==> config.mk <==
export PLATFORM = asap7
export DESIGN_NAME = arity_truth_table_sweeper
export DESIGN_NICKNAME = d
export VERILOG_FILES = /design/src/rtl/arity_truth_table_sweeper.sv
export SDC_FILE = /design/constraint.sdc
export NUM_CORES = 1
export LEC_CHECK = 0
export BUFFER_PORTS_ARGS = -buffer_cell BUFx2_ASAP7_75t_R
export CAP_MARGIN = 20
export CORE_ASPECT_RATIO = 0.9
export CORE_MARGIN = 1.2
export CORE_UTILIZATION = 25
export CORNER = TC
export DETAILED_ROUTE_END_ITERATION = 6
export PLACE_DENSITY = 0.45
export SYNTH_ARGS = -nofsm -noshare
export SYNTH_HDL_FRONTEND = slang
export SYNTH_SLANG_ARGS = --single-unit
==> constraint.sdc <==
# times in ps, capacitances in fF
create_clock -name clk -period 268 [get_ports clk]
set_input_delay 53.6 -clock clk [delete_from_list [all_inputs] [get_ports clk]]
set_output_delay 53.6 -clock clk [all_outputs]
set_load 1 [all_outputs]
==> src/rtl/arity_truth_table_sweeper.sv <==
// Exhaustive truth-table sweeper: steps every N_IN-bit vector into a combinational DUT,
// holds each for SETTLE cycles, and compares the DUT response against the GOLDEN table.
module arity_truth_table_sweeper #(
    parameter int N_IN   = 3,
    parameter int N_OUT  = 3,
    parameter int SETTLE = 2,
    parameter logic [N_OUT*(2**N_IN)-1:0] GOLDEN = 24'o00007654
) (
    input  logic             clk,
    input  logic             rst_n,
    input  logic             start,
    input  logic             abort,
    output logic [N_IN-1:0]  dut_in,
    input  logic [N_OUT-1:0] dut_out,
    output logic             busy,
    output logic             done,
    output logic             pass,
    output logic [N_IN:0]    err_count,
    output logic             first_fail_valid,
    output logic [N_IN-1:0]  first_fail_vec
);

    typedef enum logic [1:0] {
        ST_IDLE = 2'd0,
        ST_HOLD = 2'd1,
        ST_DONE = 2'd2
    } state_t;

    localparam logic [N_IN-1:0] VEC_ZERO = {N_IN{1'b0}};
    localparam logic [N_IN-1:0] VEC_LAST = {N_IN{1'b1}};
    localparam logic [N_IN-1:0] VEC_ONE  = N_IN'(1'b1);
    localparam logic [N_IN:0]   ERR_ZERO = {(N_IN+1){1'b0}};
    localparam logic [N_IN:0]   ERR_ONE  = (N_IN+1)'(1'b1);
    localparam logic [3:0]      CNT_ZERO = 4'd0;
    localparam logic [3:0]      CNT_ONE  = 4'd1;
    localparam logic [3:0]      CNT_LAST = 4'(SETTLE - 1);

    // Expected DUT response for one input vector, taken from the packed GOLDEN table.
    function automatic logic [N_OUT-1:0] golden_at(input logic [N_IN-1:0] vec);
        golden_at = GOLDEN[int'(vec)*N_OUT +: N_OUT];
    endfunction

    state_t            r_state;
    logic [N_IN-1:0]   r_dut_in;
    logic [3:0]        r_hold_cnt;
    logic              r_busy;
    logic              r_done;
    logic              r_pass;
    logic [N_IN:0]     r_err_count;
    logic              r_ff_valid;
    logic [N_IN-1:0]   r_ff_vec;

    state_t            w_state_nxt;
    logic [N_IN-1:0]   w_dut_in_nxt;
    logic [3:0]        w_hold_cnt_nxt;
    logic              w_busy_nxt;
    logic              w_done_nxt;
    logic              w_pass_nxt;
    logic [N_IN:0]     w_err_count_nxt;
    logic              w_ff_valid_nxt;
    logic [N_IN-1:0]   w_ff_vec_nxt;
    logic              w_mismatch;

    // Next-state and next-output computation for the sweep FSM.
    always_comb begin
        w_state_nxt     = r_state;
        w_dut_in_nxt    = r_dut_in;
        w_hold_cnt_nxt  = r_hold_cnt;
        w_busy_nxt      = r_busy;
        w_done_nxt      = r_done;
        w_pass_nxt      = r_pass;
        w_err_count_nxt = r_err_count;
        w_ff_valid_nxt  = r_ff_valid;
        w_ff_vec_nxt    = r_ff_vec;
        w_mismatch      = (dut_out != golden_at(r_dut_in));

        case (r_state)
            ST_IDLE, ST_DONE: begin
                if (abort) begin
                    // Abort wins over start; the last sweep's statistics stay visible.
                    w_state_nxt = ST_IDLE;
                    w_done_nxt  = 1'b0;
                    w_pass_nxt  = 1'b0;
                end else if (start) begin
                    w_state_nxt     = ST_HOLD;
                    w_dut_in_nxt    = VEC_ZERO;
                    w_hold_cnt_nxt  = CNT_ZERO;
                    w_busy_nxt      = 1'b1;
                    w_done_nxt      = 1'b0;
                    w_pass_nxt      = 1'b0;
                    w_err_count_nxt = ERR_ZERO;
                    w_ff_valid_nxt  = 1'b0;
                    w_ff_vec_nxt    = VEC_ZERO;
                end else begin
                    w_state_nxt = r_state;
                end
            end
            ST_HOLD: begin
                if (abort) begin
                    w_state_nxt    = ST_IDLE;
                    w_dut_in_nxt   = VEC_ZERO;
                    w_hold_cnt_nxt = CNT_ZERO;
                    w_busy_nxt     = 1'b0;
                    w_done_nxt     = 1'b0;
                    w_pass_nxt     = 1'b0;
                end else if (r_hold_cnt == CNT_LAST) begin
                    w_hold_cnt_nxt = CNT_ZERO;
                    if (w_mismatch) begin
                        w_err_count_nxt = r_err_count + ERR_ONE;
                        if (!r_ff_valid) begin
                            w_ff_valid_nxt = 1'b1;
                            w_ff_vec_nxt   = r_dut_in;
                        end else begin
                            w_ff_valid_nxt = r_ff_valid;
                        end
                    end else begin
                        w_err_count_nxt = r_err_count;
                    end
                    if (r_dut_in == VEC_LAST) begin
                        // Pass must account for the compare happening on this same edge.
                        w_state_nxt  = ST_DONE;
                        w_dut_in_nxt = VEC_ZERO;
                        w_busy_nxt   = 1'b0;
                        w_done_nxt   = 1'b1;
                        w_pass_nxt   = (r_err_count == ERR_ZERO) && !w_mismatch;
                    end else begin
                        w_dut_in_nxt = r_dut_in + VEC_ONE;
                    end
                end else begin
                    w_hold_cnt_nxt = r_hold_cnt + CNT_ONE;
                end
            end
            default: begin
                w_state_nxt     = ST_IDLE;
                w_dut_in_nxt    = VEC_ZERO;
                w_hold_cnt_nxt  = CNT_ZERO;
                w_busy_nxt      = 1'b0;
                w_done_nxt      = 1'b0;
                w_pass_nxt      = 1'b0;
                w_err_count_nxt = ERR_ZERO;
                w_ff_valid_nxt  = 1'b0;
                w_ff_vec_nxt    = VEC_ZERO;
            end
        endcase
    end

    // State and output registers; asynchronous reset clears everything immediately.
    always_ff @(posedge clk or negedge rst_n) begin
        if (!rst_n) begin
            r_state     <= ST_IDLE;
            r_dut_in    <= VEC_ZERO;
            r_hold_cnt  <= CNT_ZERO;
            r_busy      <= 1'b0;
            r_done      <= 1'b0;
            r_pass      <= 1'b0;
            r_err_count <= ERR_ZERO;
            r_ff_valid  <= 1'b0;
            r_ff_vec    <= VEC_ZERO;
        end else begin
            r_state     <= w_state_nxt;
            r_dut_in    <= w_dut_in_nxt;
            r_hold_cnt  <= w_hold_cnt_nxt;
            r_busy      <= w_busy_nxt;
            r_done      <= w_done_nxt;
            r_pass      <= w_pass_nxt;
            r_err_count <= w_err_count_nxt;
            r_ff_valid  <= w_ff_valid_nxt;
            r_ff_vec    <= w_ff_vec_nxt;
        end
    end

    assign dut_in           = r_dut_in;
    assign busy             = r_busy;
    assign done             = r_done;
    assign pass             = r_pass;
    assign err_count        = r_err_count;
    assign first_fail_valid = r_ff_valid;
    assign first_fail_vec   = r_ff_vec;

endmodule

# Word level (Yosys, flattened, before mapping)
# Index checks and enable logic that the tools add are counted.
word_totals:
  regBits: 20
  n_memories: 0
  mem_bits_ro: 0
  ram_bits: 0
  inputBits: 7
  latch_bits: 0
  word_cells: 86
op_classes:
  n_shift: 1
  bitwise: 0
  n_reduce_logical: 11
  n_eq_ne: 14
  n_lt_le_gt_ge: 0
  div: 0
  mul: 1
  addsub: 3
  mux: 47
op_table:
  columns: ["op", "n"]
  rows:
  - ["2-to-1 mux 4 bit", 7]
  - ["2-to-1 mux 3 bit", 9]
  - ["variable part select 24 x 6 -> 3 bit (first input constant)", 1]
  - ["2-to-1 mux 1 bit", 17]
  - ["case mux 4 bit (2 select lines)", 2]
  - ["inequality test 2 bit (second input constant)", 6]
  - ["case mux 3 bit (2 select lines)", 2]
  - ["2-to-1 mux 2 bit", 5]
  - ["inequality test 3 bit (second input constant)", 3]
  - ["adder 4 x 1 -> 4 bit (second input constant)", 2]
  - ["case mux 1 bit (2 select lines)", 4]
  - ["AND reduction 3 bit", 2]
  - ["AND reduction 6 bit", 1]
  - ["multiplier 3 x 2 -> 5 bit (second input constant)", 1]
  - ["AND reduction 5 bit", 1]
  - ["== test 4 x 1 -> 1 bit (second input constant)", 1]
  - ["zero test 4 bit", 1]
  - ["case mux 2 bit (2 select lines)", 1]
  - ["AND reduction 4 bit", 1]
  - ["adder 3 x 1 -> 3 bit (second input constant)", 1]
  - ["== test 3 bit (second input constant)", 1]
  - ["inequality test 3 bit", 1]
  - ["== test 2 x 1 -> 1 bit (second input constant)", 1]
  - ["== test 2 bit (second input constant)", 1]
  - ["other kinds (5)", 5]

# Longest topological paths before layout
# Gate-level depths: netlist (run 1).
logic_depth:
  word_depth: 9
  mapped_depth: 6
  ltp_nobuf: 5

# Least setup slack after synthesis (run 1)
# No wires, ideal clock.
synth_timing:
  path_kind: "register to register"
  start: "register r_hold_cnt[0]"
  end: "register r_ff_vec[0], in the netlist first_fail_vec[0]"
  arrival_time_ps: 222.1
  path_slack_ps: 24.2
  path_stages_with_launch: 7
  setup_ps: 21.6
  path_buffers: 1
  path_cell_list: "DFFASRHQNx1 BUFx3 INVx1 AND4x2 AO31x2 AND2x4 AO32x1"
synth_between:
  elab_chain_cells: 3
synth_lines:
  columns: ["item", "line_no", "source"]
  rows:
  - ["start: declaration", "45", "logic [3:0] r_hold_cnt;"]
  - ["start signal: assignment", "162", "r_hold_cnt <= w_hold_cnt_nxt;"]
  - ["== test 4 x 1 -> 1 bit", "106", "end else if (r_hold_cnt == CNT_LAST) begin"]
  - ["inequality test 2 bit (no source line)", null, null]
  - ["AND reduction 6 bit (no source line)", null, null]
  - ["end signal: assignment", "168", "r_ff_vec <= w_ff_vec_nxt;"]
  - ["end: declaration", "51", "logic [N_IN-1:0] r_ff_vec;"]
# Every way passes these cells.
# A chain may end at the register's enable or synchronous reset.

# Worst setup path after layout (run 1)
layout_timing:
  start: "register r_dut_in[0], in the netlist dut_in[0]"
  end: "register r_ff_vec[2], in the netlist first_fail_vec[2]"
layout_between:
  elab_chain_cells: 5
layout_lines:
  columns: ["item", "line_no", "source"]
  rows:
  - ["start: declaration", "44", "logic [N_IN-1:0] r_dut_in;"]
  - ["start signal: assignment", "161", "r_dut_in <= w_dut_in_nxt;"]
  - ["multiplier 3 x 2 -> 5 bit", "40", "golden_at = GOLDEN[int'(vec)*N_OUT +: N_OUT];"]
  - ["variable part select 24 x 6 -> 3 bit", "40", null]
  - ["inequality test 3 bit", "75", "w_mismatch = (dut_out != golden_at(r_dut_in));"]
  - ["inequality test 2 bit (no source line)", null, null]
  - ["AND reduction 6 bit (no source line)", null, null]
# Every way passes these cells.

==> results of run 1 <==
==> cell families (layout without fill, tap and decap cells) <==
family | after synthesis | after routing | synth area share
AOI/OAI and AO/OA | 39 | 39 | 0.265
xor gates and xnor gates | 2 | 2 | 0.0192
buffers and inverters | 29 | 55 | 0.0915
DFF | 19 | 19 | 0.431
other | 1 | 19 | 0.00262
and+or+nand+nor | 34 | 34 | 0.191
==> layer usage <==
layer	vias to the layer above	routed length [µm]	GRT usage
M6	0	0	0
M3	58	160	0.0718
M7	-	0	0
M2	696	156	0.0963
M5	0	10	0.0168
M1	491	-	-
M4	9	22	0.00853
==> worst max-delay path, delay by kind of cell (launching register included) <==
| kind | cells | cell delay (ps) |
|---|---|---|
| compound gates | 3 | 93 |
| flops | 1 | 77 |
| xor+xnor | 1 | 35 |
| simple gates | 1 | 30 |
==> worst max-delay path by stage <==
stage	startpoint	endpoint	slack [ps]
detailed placement	dut_out[0]	first_fail_vec[0]	17
global route	dut_in[0]	first_fail_vec[0]	9
finish	dut_in[0]	first_fail_vec[2]	14
global placement	dut_out[0]	first_fail_vec[2]	20
CTS	dut_in[0]	first_fail_vec[0]	14
floorplan	r_hold_cnt[0]	first_fail_vec[0]	24
==> report_power, final <==
part | switching, mW | internal, mW | total (mW) | leakage, nW
clock | 0.0267 | 0.0153 | 0.0419 | 0.273
sequential | 0.0234 | 0.0941 | 0.118 | 2.87
combinational | 0.104 | 0.0898 | 0.194 | 11.4
total | 0.154 | 0.199 | 0.353 | 14.5
==> area by class of cell <==
cell class | instances | area share
Clock buffer | 4 | 0.0138
Inverter | 23 | 0.0478
Multi-Input combinational cell | 75 | 0.377
Sequential cell | 19 | 0.342
Tap cell | 56 | 0.0775
Tie cell | 19 | 0.0394
Timing Repair Buffer | 28 | 0.102
==> cells in the mapped netlist (2+ instances only) <==
library cell	n	area, µm²
OAI21x1	6	0.700
DFFASRHQNx1	19	7.20
AND4x2	2	0.233
AND2x2	2	0.175
NOR2x1	3	0.262
OR5x1	2	0.233
OR4x1	2	0.204
AO32x1	4	0.467
OA21x2	7	0.714
AND3x1	6	0.525
XNOR2x2	2	0.321
OR3x1	5	0.437
OAI22x1	2	0.292
BUFx2	4	0.292
INVx1	23	1.01
AO21x1	12	1.05
AOI21x1	5	0.583
NAND2x1	9	0.787
==> metrics by stage <==
step	hold slack, ps	area [µm²]	setup WS, ps	power, mW	util
2_1_floorplan	32.4	17.5	24.2	0.272	-
3_3_place_gp	58.0	20.8	20.1	0.314	0.322
3_5_place_dp	58.4	20.8	17.4	0.315	0.322
4_1_cts	11.4	21.1	14.1	0.357	0.327
5_1_grt	10.0	21.1	8.59	0.371	0.327
6_report	9.91	21.1	14.5	0.353	0.327
==> flip-flops by register name, indices dropped and copies added, names as in the netlist <==
register          cells
busy                  1
err_count             4
pass                  1
dut_in                3
r_hold_cnt            4
first_fail_valid      1
first_fail_vec        3
r_state               2
==> results by group, run 1 <==
CTS
  – H-tree Lvls: 1
  – Post-CTS Setup Bufs: 0
  – Clock Path Buffers: 2
  – Root buf cell: BUFx2
  – CTS tree: built
  – Clock-pin slew of the registers on the worst-case setup and hold paths: around 35 ps
  – Clock Sinks: 19
  – Clock insertion delay at the later pin of the skew report: 47 ps
  – Number of buffers created by CTS: 3
  – Cts hold-fix bufs: 0
  – # resized after CTS: 0

Setup path
  – CP arrival: ~280 ps
  – CP max-delay cell: DFFASRHQNx1
  – Startpoint types: flip-flop
  – WP data required: a little under 300 ps
  – WS Path Type: flip-flop to flip-flop
  – Worst-path fanout max: 8
  – CP endpoint kind: flip-flop
  – R2r setup slk: roughly 14 ps
  – CP cell instances: XNOR2x2 -> OA31x2 -> AO31x2 -> AND2x4 -> AO32x1
  – Reg2reg start: dut_in[0]
  – Largest stage delay, worst path: between 70 and 80 ps
  – Reg2reg end: first_fail_vec[2]
  – R2R depth: 5

Floorplanning
  – Die H: roughly 10 µm
  – Initial Utilization: 0.259
  – IO Count: 21
  – Number of core rows: 28
  – Die Width: 11.0 µm
  – Die ar.: approximately 110 µm²
  – Core area: 64.5 µm²

Final layout
  – Reg area: slightly above 7 µm²
  – Non-Filler Instances: approximately 220
  – Share of cells above drive strength 1: 0.298
  – Most common cell after layout, fill and taps aside: BUFx2
  – Most frequent cells in the layout: BUFx2 (24), INVx1 (23), DFFASRHQNx1 (19), TIEHIx1 (19), AO21x1 (12)
  – Fin nets: between 150 and 200
  – Area of the multi-input gates: a little under 8 µm²
  – FILL cells: 320
  – Diode count: 0
  – P&R area growth vs syn: 26.0%

Detailed routing
  – Vias: between 1,000 and 1,500
  – Routed WL: ~350 µm
  – Wire length per cell: around 1.6 µm
  – 1st-pass router iterations: 2
  – Iteration-0 DRC Markers: 15
  – Routed Antenna Nets: 0
  – Drt drc: 0
  – Via-to-Cell Ratio: between 5 and 6

Placed design
  – Port-buffer cells: 20
  – Final HPWL DP: roughly 280 µm
  – GPL Wtd Cong: about 0.52
  – DP Cell Count: 220

Synth
  – Ys flop type: DFFASRHQNx1
  – Ys async rst share: 1.00
  – Share of the yosys chip area belonging to registers: 0.431
  – Netlist Area Pre-Place: 16.7 µm²
  – Unique masters post-synth: 27
  – Synthesized area per cell: around 0.13 µm²
  – Synth Instances: approximately 120
  – Yosys warning count: 1
  – FF+latch count, synth: 19

STA
  – RSZ-0062 raised after global routing: false
  – Tightest Pin Transition: between 80 and 90 ps
  – Fmax: around 4 GHz
  – Clock Skews: between 4 and 5 ps
  – Setup TNS: 0 ps
  – Slew HR: 0.727
  – Tcrit/Tclk final: 0.946
  – Endpoints failing setup: 0
  – Final Hold Vio Count: 0
  – Minimum clock period: about 250 ps
  – Final Max Tran Viols: 0

Global route
  – Global-route wire length before repair: 565 µm
  – Grt total ovfl: 0
  – GRT Util Overall: 0.0396
  – Vias in the first global route: roughly 1,200
  – Largest net degree at the start of global routing: 20

Hold path
  – Hold WC Path Type: input port to asynchronous set/reset pin

Job
  – Max cap viols: 0

Pwr
  – Power Dens Cells: 16,800 mW/mm²
  – Peak supply drop: around 3.2 mV
  – P_leak: 14.5 nW

Outcome
  – Status: complete, no violations
Power figures use the tool's default switching activity.
==> run 2: changes to the inputs <==
==> constraint.sdc (replaced) <==
# times in ps, capacitances in fF
create_clock -name clk -period 268 [get_ports clk]
set_input_delay 13.4 -clock clk [delete_from_list [all_inputs] [get_ports clk]]
set_output_delay 13.4 -clock clk [all_outputs]
set_load 1 [all_outputs]
==> run 2 against run 1 <==
Effect of this change: total power increased by 4.6%; non-clock buffer count increased by 5; worst setup slack improved by 1.0 ps; fmax increased by 0.40%; critical path depth unchanged; sequential power about the same; clock power increased by 31%; final cell count increased by 2.2%; flip-flop and latch count unchanged; die area unchanged; design area increased by 2.4%; critical path type unchanged; largest cell class unchanged.
==> results by group, run 2 (synthesis results as in run 1) <==
Setup path
  – Worst-path fanout max: 8 (unchanged)
  – R2R depth: 5 (unchanged)
  – Reg2reg start: dut_in[0]
  – WP data required: 302 ps (+4 ps)
  – CP endpoint kind: flip-flop
  – WS Path Type: flip-flop to flip-flop
  – Startpoint types: flip-flop
  – Reg2reg end: first_fail_vec[2]
  – CP arrival: 286 ps (+3 ps)
  – R2r setup slk: 16 ps (about the same)

CTS
  – Clock Path Buffers: 2 (unchanged)
  – CTS tree: built
  – # resized after CTS: 0 (unchanged)
  – Clock Sinks: 19 (unchanged)
  – Number of buffers created by CTS: 3 (unchanged)
  – Clock-pin slew of the registers on the worst-case setup and hold paths: 36 ps (about the same)
  – Root buf cell: BUFx2
  – H-tree Lvls: 1 (unchanged)
  – Clock insertion delay at the later pin of the skew report: 47 ps (about the same)

STA
  – Setup TNS: 0 ps (unchanged)
  – Tcrit/Tclk final: 0.942 (-0.00374)
  – RSZ-0062 raised after global routing: false
  – Clock Skews: 4.15 ps (-0.115 ps)
  – Fmax: 3.96 GHz (+0.40%)
  – Final hold slack: 2.21 ps (-7.70 ps)
  – Slew HR: 0.727 (about the same)
  – Final Max Tran Viols: 0 (unchanged)
  – Minimum clock period: 252 ps (-1.00 ps)
  – Final Hold Vio Count: 0 (unchanged)
  – Endpoints failing setup: 0 (unchanged)
  – Tightest Pin Transition: 87.3 ps (-0.0236 ps)

Final layout
  – Share of cells above drive strength 1: 0.318 (+0.0203)
  – Non-Filler Instances: 229 (+2.2%)
  – Fin nets: 181 (+2.8%)
  – P&R area growth vs syn: 29.0%
  – Most common cell after layout, fill and taps aside: BUFx2
  – Most frequent cells in the layout: BUFx2 (27), INVx1 (23), DFFASRHQNx1 (19), TIEHIx1 (19), AO21x1 (12)
  – FILL cells: 335 (+4.7%)
  – Diode count: 0 (unchanged)

Placed design
  – DP Cell Count: 221 (+0.45%)
  – Final HPWL DP: 279 µm (+0.50%)
  – GPL Wtd Cong: 0.518 (-0.38%)
  – Port-buffer cells: 20 (unchanged)

Global route
  – Largest net degree at the start of global routing: 20 (unchanged)
  – Grt total ovfl: 0 (unchanged)
  – Vias in the first global route: 1,235 (+4.1%)
  – Global-route wire length before repair: 581 µm (+2.8%)
  – GRT Util Overall: 0.0403 (+0.000752)

Floorplanning
  – Initial Utilization: 0.259 (unchanged)
  – Die ar.: 112 µm² (unchanged)
  – Die Width: 11.0 µm (unchanged)
  – IO Count: 21 (unchanged)
  – Number of core rows: 28 (unchanged)
  – Core area: 64.5 µm² (unchanged)
  – Die H: 10.2 µm (unchanged)

Detailed routing
  – Via-to-Cell Ratio: 5.50 (-1.8%)
  – Routed WL: 350 µm (+0.29%)
  – Routed Antenna Nets: 0 (unchanged)
  – Iteration-0 DRC Markers: 31 (+16)
  – Wire length per cell: 1.53 µm (-1.9%)
  – Vias: 1,259 (+0.40%)
  – 1st-pass router iterations: 2 (unchanged)
  – Drt drc: 0 (unchanged)

Pwr
  – Total power: 0.369 mW (+4.6%)
  – P_leak: 15.2 nW (+4.4%)
  – Power Dens Cells: 17,100 mW/mm² (+2.2%)
  – Peak supply drop: 2.75 mV (-13%)

Hold path
  – Hold WC Path Type: input port to asynchronous set/reset pin

Outcome
  – Status: complete, no violations

Job
  – Max cap viols: 0 (unchanged)
[run 2: per-stage QoR]
step | utilization | setup slack [ps] | cell area [µm²]
after CTS | 0.333 | 15.8 | 21.5
final | 0.335 | 15.5 | 21.6
after detailed placement | 0.323 | 17.0 | 20.9
after global placement | 0.323 | 22.0 | 20.9
after global routing | 0.335 | 9.26 | 21.6
after floorplan | - | 24.2 | 17.5
[run 2: final cells by class]
type	count	area [µm²]	area share
Multi-Input combinational cell	75	7.95	0.368
Tap cell	56	1.63	0.0757
Clock buffer	4	0.423	0.0196
Sequential cell	19	7.20	0.334
Tie cell	19	0.831	0.0385
Inverter	23	1.01	0.0466
Timing Repair Buffer	33	2.54	0.118
[run 2: how the worst max path moves through the flow]
stage               depth (start not counted)                end  slack [ps]           from
finish                                      5  first_fail_vec[2]          16      dut_in[0]
global route                                5  first_fail_vec[1]           9      dut_in[0]
CTS                                         5  first_fail_vec[2]          16      dut_in[0]
detailed placement                          5  first_fail_vec[2]          17      dut_in[0]
global placement                            5  first_fail_vec[0]          22      dut_in[0]
floorplan                                   6  first_fail_vec[0]          24  r_hold_cnt[0]
[run 2: critical path, stage by stage (launching register included)]
cell	delay (ps)
DFFASRHQNx1	77
XNOR2x2	36
OA31x2	31
AO31x2	38
AND2x4	30
AO32x1	26
[run 2: what timing repair did]
action	4_1_cts	5_1_grt
hold endpoints to repair	20	1
setup buffers	0	0
hold buffers	3	1
[run 2: power by group]
| part | total (mW) | leakage (nW) | internal [mW] | switching (mW) |
|---|---|---|---|---|
| combinational | 0.200 | 11.8 | 0.0926 | 0.107 |
| clock | 0.0548 | 0.512 | 0.0272 | 0.0276 |
| sequential | 0.115 | 2.87 | 0.0941 | 0.0210 |
[run 2: per-layer routing]
metal  wire length [µm]  track usage  vias to the layer above  part of all wire
M1                    -            -                      501                 -
M2                  169        0.103                      700              0.48
M3                  154       0.0721                       49              0.44
M4                   17      0.00818                        9             0.049
M5                    8       0.0129                        0             0.023
M6                    0            0                        0                 0
M7                    0            0                        -                 0
